--- src/rtl/core_reg_file_mp.sv ---
// Multi-port register file with write-to-read bypass and a pending-write scoreboard.
// Reads and scoreboard lookups see this cycle's writes, clears and allocation.
module core_reg_file_mp #(
   parameter int WIDTH    = 32,
   parameter int NUM_REGS = 16,
   parameter int NUM_RD   = 2,
   parameter int NUM_WR   = 2,
   parameter int ZERO_R0  = 0,
   localparam int RW      = $clog2(NUM_REGS)
) (
   input  logic                     i_clk,
   input  logic                     i_rst,
   input  logic [NUM_RD*RW-1:0]     i_rd_r,
   input  logic [NUM_RD-1:0]        i_rd_stall,
   output logic [NUM_RD*WIDTH-1:0]  o_rd_value,
   output logic [NUM_RD-1:0]        o_rd_busy,
   input  logic [NUM_WR-1:0]        i_wr_enable,
   input  logic [NUM_WR*RW-1:0]     i_wr_r,
   input  logic [NUM_WR*WIDTH-1:0]  i_wr_value,
   input  logic                     i_alloc_en,
   input  logic [RW-1:0]            i_alloc_r,
   output logic [NUM_REGS-1:0]      o_busy
);

   localparam logic [RW:0] NUM_REGS_W = (RW+1)'(NUM_REGS);

   logic [WIDTH-1:0]        r_file [NUM_REGS];
   logic [NUM_REGS-1:0]     r_busy;
   logic [NUM_RD*WIDTH-1:0] r_rd_value;
   logic [NUM_RD-1:0]       r_rd_busy;

   logic [WIDTH-1:0]        w_file_next [NUM_REGS];
   logic [NUM_REGS-1:0]     w_busy_next;
   logic [NUM_WR-1:0]       w_wr_ok;
   logic                    w_alloc_ok;
   logic [NUM_RD*WIDTH-1:0] w_rd_value_next;
   logic [NUM_RD-1:0]       w_rd_busy_next;

   // An address is usable if it is in range and not the hardwired-zero r0.
   function automatic logic addr_ok(input logic [RW-1:0] a);
      addr_ok = ({1'b0, a} < NUM_REGS_W) && !((ZERO_R0 != 0) && (a == '0));
   endfunction

   always_comb begin
      for (int j = 0; j < NUM_WR; j++) begin
         w_wr_ok[j] = i_wr_enable[j] && addr_ok(i_wr_r[j*RW +: RW]);
      end
      w_alloc_ok = i_alloc_en && addr_ok(i_alloc_r);
   end

   // Ascending port order lets the highest enabled port win a same-register conflict.
   always_comb begin
      for (int k = 0; k < NUM_REGS; k++) begin
         w_file_next[k] = r_file[k];
         for (int j = 0; j < NUM_WR; j++) begin
            if (w_wr_ok[j] && (i_wr_r[j*RW +: RW] == RW'(k))) begin
               w_file_next[k] = i_wr_value[j*WIDTH +: WIDTH];
            end
         end
      end
   end

   // Clears first, then the set, so a new producer supersedes a retiring one.
   always_comb begin
      w_busy_next = r_busy;
      for (int j = 0; j < NUM_WR; j++) begin
         if (w_wr_ok[j]) begin
            w_busy_next[i_wr_r[j*RW +: RW]] = 1'b0;
         end
      end
      if (w_alloc_ok) begin
         w_busy_next[i_alloc_r] = 1'b1;
      end
   end

   always_comb begin
      logic [RW-1:0] v_addr;
      v_addr          = '0;
      w_rd_value_next = '0;
      w_rd_busy_next  = '0;
      for (int i = 0; i < NUM_RD; i++) begin
         v_addr = i_rd_r[i*RW +: RW];
         if (addr_ok(v_addr)) begin
            w_rd_value_next[i*WIDTH +: WIDTH] = w_file_next[v_addr];
            w_rd_busy_next[i]                 = w_busy_next[v_addr];
         end
      end
   end

   always_ff @(posedge i_clk) begin
      if (i_rst) begin
         for (int k = 0; k < NUM_REGS; k++) begin
            r_file[k] <= '0;
         end
         r_busy     <= '0;
         r_rd_value <= '0;
         r_rd_busy  <= '0;
      end else begin
         for (int k = 0; k < NUM_REGS; k++) begin
            r_file[k] <= w_file_next[k];
         end
         r_busy <= w_busy_next;
         for (int i = 0; i < NUM_RD; i++) begin
            if (!i_rd_stall[i]) begin
               r_rd_value[i*WIDTH +: WIDTH] <= w_rd_value_next[i*WIDTH +: WIDTH];
               r_rd_busy[i]                 <= w_rd_busy_next[i];
            end
         end
      end
   end

   assign o_rd_value = r_rd_value;
   assign o_rd_busy  = r_rd_busy;
   assign o_busy     = r_busy;

endmodule

--- config.mk ---
export PLATFORM = ihp-sg13g2
export DESIGN_NAME = core_reg_file_mp
export DESIGN_NICKNAME = d
export VERILOG_FILES = /design/src/rtl/core_reg_file_mp.sv
export SDC_FILE = /design/constraint.sdc
export NUM_CORES = 2
export LEC_CHECK = 0
export BUFFER_PORTS_ARGS = -buffer_cell sg13g2_buf_4
export CORE_ASPECT_RATIO = 2
export CORE_MARGIN = 25
export CORE_UTILIZATION = 58
export DETAILED_ROUTE_END_ITERATION = 7
export PLACE_DENSITY = 0.86
export SLEW_MARGIN = 20
export SYNTH_ARGS = -nofsm -noshare
export SYNTH_HDL_FRONTEND = slang
export SYNTH_SLANG_ARGS = --single-unit
--- constraint.sdc ---
create_clock -name i_clk -period 1.9 [get_ports i_clk]
set_input_delay 0 -clock i_clk [delete_from_list [all_inputs] [get_ports i_clk]]
set_output_delay 0 -clock i_clk [all_outputs]
set_load 0.005 [all_outputs]
Word-level counts from Yosys, hierarchy flattened
Memory sizes are Yosys's and may differ from the RTL's.
Index checks and enable logic that the tools add are counted.

storage, ports and cells
  bits in registers = 82
  bits in writable memories = 512
  input bits = 91
  output and inout bits = 82
  memories kept = 1

cells by class
  order comparisons = 10
  equal/unequal tests = 30
  multiplexer cells = 70
  bitwise operators = 23
  reduce and logical (&&, ||, !) cells = 37

memory list
  name    depth  width  read ports  clocked after memory_dff  write ports  RTL line  RTL
  r_file  16     32     16          0                         16           27        logic [WIDTH-1:0] r_file [NUM_REGS];

operators by type and width
  kind                number
  $mux 32             52
  $bmux 32 s4         2
  $eq 4x4->1 const B  16
  $mux 16             3
  $logic_and 1x1->1   35
  $and 16x16->16      2
  $eq 4x3->1 const B  8
  $not 16->16         2
  $lt 4x5->1 const B  5
  $eq 4x2->1 const B  4
  $or 1x1->1          16
  $or 16x16->16       1
  $demux 1 s4         3
  $ge 4x1->1 const B  3
  $ge 5x5->1 const B  2
  $not 4->5           2
  $bmux 1 s4          2
  $eq 4x1->1 const B  2
  $logic_not 4->1     2
  $mux 1              8

Longest topological paths before layout
  word-level depth = 13
  mapped depth = 13
  gate-level depth less buffers = 7

Worst setup path after synthesis
Ideal clock, no wire load.

  path kind = input to register
  start point = in i_wr_r[2]
  end point = reg r_rd_value[36], in the netlist o_rd_value[36]
  setup time = 0.136 ns
  arrival = 1.159 ns
  data required time = 1.764 ns
  path slack = 0.605 ns
  stages = 12
  path buffers = 5
  cells stage by stage = buf_4 > buf_16 > nor2b_2 > buf_8 > nand3_1 > buf_4 > buf_8 > a221oi_1 > nor3_1 > or4_1 > a221oi_1 > a221oi_1

between the ends
  cells in the longest elaborated chain, start to end = 7
  elaborated cells between the ends (all ways) = 67
  those cells by class = 15 x eq/ne; 35 x mux; 17 x reduce/logical

RTL lines
  what                                            RTL line  RTL
  start, declared                                 18        input logic [NUM_WR*RW-1:0] i_wr_r,
  $eq 4x4->1 (tied with other cells)              56        if (w_wr_ok[j] && (i_wr_r[j*RW +: RW] == RW'(k))) begin
  $logic_and 1x1->1                               56
  $mux 32 (2 in a row)                            56
  $bmux 32 s4 (*)                                 84        w_rd_value_next[i*WIDTH +: WIDTH] = w_file_next[v_addr];
  $mux 32 (not written as such) (*) (2 in a row)  84
  end signal, assigned by index                   105       r_rd_value[i*WIDTH +: WIDTH] <= w_rd_value_next[i*WIDTH +: WIDTH];
  end, declared                                   29        logic [NUM_RD*WIDTH-1:0] r_rd_value;

Every way passes the cells marked *; elsewhere a longest branch is shown, timed or not. The select of a mux whose other input is x is not followed.
A chain may end at the register's enable or synchronous reset.

Worst setup path in the final report
  start point = in i_rd_r[0]
  end point = reg r_rd_value[16], in the netlist o_rd_value[16]

between the ends
  cells in the longest elaborated chain, start to end = 4

RTL lines
  what                                        RTL line  RTL
  start, declared                             13        input logic [NUM_RD*RW-1:0] i_rd_r,
  $not 4->5 (not written as such)             84
  $bmux 32 s4                                 84
  $mux 32 (not written as such) (2 in a row)  84

No other way between the ends. The select of a mux whose other input is x is not followed.

==> results.toml <==
[sta]
fin_crit_sh_pct = 102
maxSlewHeadroom_pct = 67.0
rsz0062_at_grt = "false"
finalCriticalPeriod_ns = 1.94
skew_ns = 0.0136
drv_fanout = 1
drv_slew = 0
timing.fmax_ghz = 0.515
worstMarginPinSlew_ns = 0.828
finalHoldViolCount = 0
fin_ws_ns = -0.0427
setup_viol_count_final = 4

[status]
violations = "fanout limit, setup timing"
outcome = "finished, violations left"

[setup_path]
cp-start-kind = "input port"
end_kind = "flop"
r2r-start = "o_busy[14]"
worstPathCellList = "dlygate4sd3_1 -> buf_4 -> buf_1 -> nand2_1 -> nor2_1 -> nand3_1 -> o21ai_1 -> a21oi_1 -> a221oi_1"
critPathRequiredTime_ns = 2.08
reg2reg_depth = 6
cp_num_buf_inv = 3
startpoint = "i_rd_r[0]"
r2r-end = "o_rd_busy[1]"
r2r_slack_ns = 0.60
endpoint = "o_rd_value[16]"
cpMaxStageDelayCell = "nor2_1"
slowest_delay_ns = 0.53
critical_path_class = "input port to flop"
cpLargestDelayFamily = "simple AND/OR/NAND/NOR gates"
cp_max_fo = 8
crit_cells = 9
critPathArrivalTime_ns = 2.13

[yosys]
synth_flop_cell = "dfrbpq_1"
synth_commonest_cells = "829 x nor2_1, 594 x dfrbpq_1, 442 x o21ai_1"
yosysWarnings = 1
netlist_instances = 5317
yosysTopAreaCellShare_pct = 38.5
syn_area_per_cell_um2 = 14.2
synthTopCellsByArea = "dfrbpq_1 38%, nor2_1 8.0%, a221oi_1 7.7%, o21ai_1 5.3%, nor3_1 4.0%"
ys_ff_latch = 594
ys_seq_area_share_pct = 38.5
synth_area_mm2 = 0.0756
synth.most_common_cell = "nor2_1"
ys_types = 37
yosys.area.top_type = "dfrbpq_1"

[power]
pwr-share-clk_pct = 34.8
p_per_area_mw_per_mm2 = 373
seqPwrFrac_pct = 52.5
swShare_pct = 22.1
p_sw_mw = 7.43
p_int_mw = 26.2
combPwrFrac_pct = 12.7
power.leakage_nw = 2980
peakVddDrop_v = 0.0184

[routing]
vias = 56791
wl_per_cell_um = 53.0
dr_wl_metal3_um = 116000
drt_iter0_markers = 10504
wl_metal4_um = 109000
drtPass1Iterations = 8
drt-metal2-wl_um = 113000
antenna_left = 0
post-route-drc-count = 0
drt-vias-per-instance = 8.56
wl_um = 351000
top_layer = "Metal5"

[clock_network]
cts_buffer_depth = 3
h-tree-depth = 4
clk_latency_ns = 0.35
clkTransAtPathRegs_ns = 0.03
cts_sinks = 594
root_buffer = "buf_16"
tritoncts = "built"
cts_buffers = 92

[placed_design]
place_congestion = 0.774
place_hpwl_um = 280000
place_ws_ns = -0.138
io_buffers = 172
dpl.cell_count = 6474

[flow_run]
max_cap_viol_count = 0

[layout]
area_growth_pct = 19.4
layout.cells.non_filler = 6631
fin_util_pct = 69.9
drive_gt1_share_pct = 10.1
nets = 6716

[floorplanning]
coreArea_mm2 = 0.129
well_tap_count = 0
die_w_um = 305
start_util_pct = 58.6
ios = 173
fp-row-count = 134
die-area_mm2 = 0.171
die_h_um = 561

[global_route]
grt_pass1_wl_um = 466000
grt_pass1_vias = 49106
antenna_found_initial = 2
grt_overflow = 0
grt_max_degree = 17
track_usage_pct = 25.8

[hold_path]
hp-class = "input port to flop"
hold_path_depth = 4
power by group through the flow:
stage | registers, mW | clock network [mW] | logic (mW)
after floorplan | 17.7 | 0 | 2.10
after global placement | 17.8 | 0 | 3.77
after detailed placement | 17.8 | 0 | 3.82
after CTS | 17.7 | 11.4 | 3.93
after global routing | 17.7 | 11.9 | 4.31
final | 17.7 | 11.7 | 4.29
registers in the layout, summed over array words and instances, names as in the netlist:
register / flops
r_file: 512
o_rd_value: 64
o_busy: 16
o_rd_busy: 2
per-layer routing:
| metal | vias to the layer above | track usage (%) |
|---|---|---|
| Metal5 | - | 0.830 |
| Metal3 | 8878 | 32.1 |
| Metal1 | 21701 | - |
| Metal4 | 1990 | 21.1 |
| Metal2 | 24222 | 53.5 |
through the flow:
step	hold WS (ns)	total power, mW	area (um2)	setup TNS (ns)
after global placement	0.223	21.6	84900	-0.542
after global routing	0.00960	33.9	90300	0
after floorplan	0.161	19.8	79900	0
after detailed placement	0.226	21.6	84900	-0.814
final	0.0623	33.7	90300	-0.0732
after CTS	0.00583	33.0	90300	0
cell usage in the layout, fill, tap and decap left out:
cell / Yosys / layout
nor4_1: 77 / 77
mux2_1: 45 / 45
nor2b_2: 4 / 5
a21oi_1: 230 / 230
nor2b_1: 28 / 27
antennanp: 0 / 2
nand2b_1: 105 / 105
inv_1: 73 / 73
nor3_1: 337 / 337
and4_1: 21 / 21
o21ai_1: 442 / 442
a221oi_1: 401 / 401
buf_2: 198 / 243
or3_1: 76 / 76
nand3b_1: 33 / 33
nand2_2: 1 / 2
or2_1: 44 / 44
nand2_1: 218 / 217
dlygate4sd3_1: 0 / 57
or4_1: 11 / 11
buf_4: 134 / 240
nor3_2: 2 / 2
dfrbpq_1: 594 / 594
inv_2: 3 / 3
and2_1: 199 / 199
tiehi: 1 / 594
buf_8: 48 / 52
a21o_1: 96 / 96
and3_1: 87 / 87
a21oi_2: 1 / 1
buf_16: 1 / 98
a22oi_1: 192 / 192
nor2_2: 16 / 16
nand3_1: 328 / 328
nand4_1: 93 / 93
mux4_1: 13 / 13
nor4_2: 5 / 5
nor2_1: 829 / 829
buf_1: 331 / 741
timing repair:
action,4_1_cts,5_1_grt
hold buffers,57,0
setup endpoints to repair,0,3
endpoints found under the hold margin,165,0
setup buffers,0,0
resized for setup,0,2
how the worst min path moves through the flow:
stage,start,slack (ns),to
2_1_floorplan,o_rd_value[10],0.16,o_rd_value[10]
3_3_place_gp,i_wr_value[50],0.22,r_file[0][146]
3_5_place_dp,i_wr_value[50],0.23,r_file[0][146]
4_1_cts,i_wr_value[47],0.006,r_file[1][47]
5_1_grt,i_wr_value[7],0.01,r_file[1][231]
6_report,i_wr_value[23],0.06,r_file[0][183]
cell families (layout without fill, tap and decap cells):
logic type      after synthesis  count (layout)  share of synthesized area, %
mux                          58              58                          1.73
simple gates               2514            2514                          29.4
other cells                   1             596                       0.00960
buf+inv                     788            1507                          10.2
compound gates             1362            1362                          20.1
flops                       594             594                          38.5
tightest hold or removal path, cell delays in order:
cell     delay, ns
buf_4         0.08
nand2_1       0.04
nand3_1       0.12
and3_1        0.12
final cells by class:
| cell class | instances | area (um2) |
|---|---|---|
| flip-flops and latches | 594 | 29100 |
| inverters | 76 | 419 |
| multi-input cells | 3934 | 38800 |
| diodes | 2 | 10.9 |
| tie cells | 594 | 4310 |
| repair buffers | 1333 | 13200 |
| fillers | 6158 | 38800 |
| clock buffers | 98 | 4450 |
No activity file was read; power rests on OpenSTA's default activity.
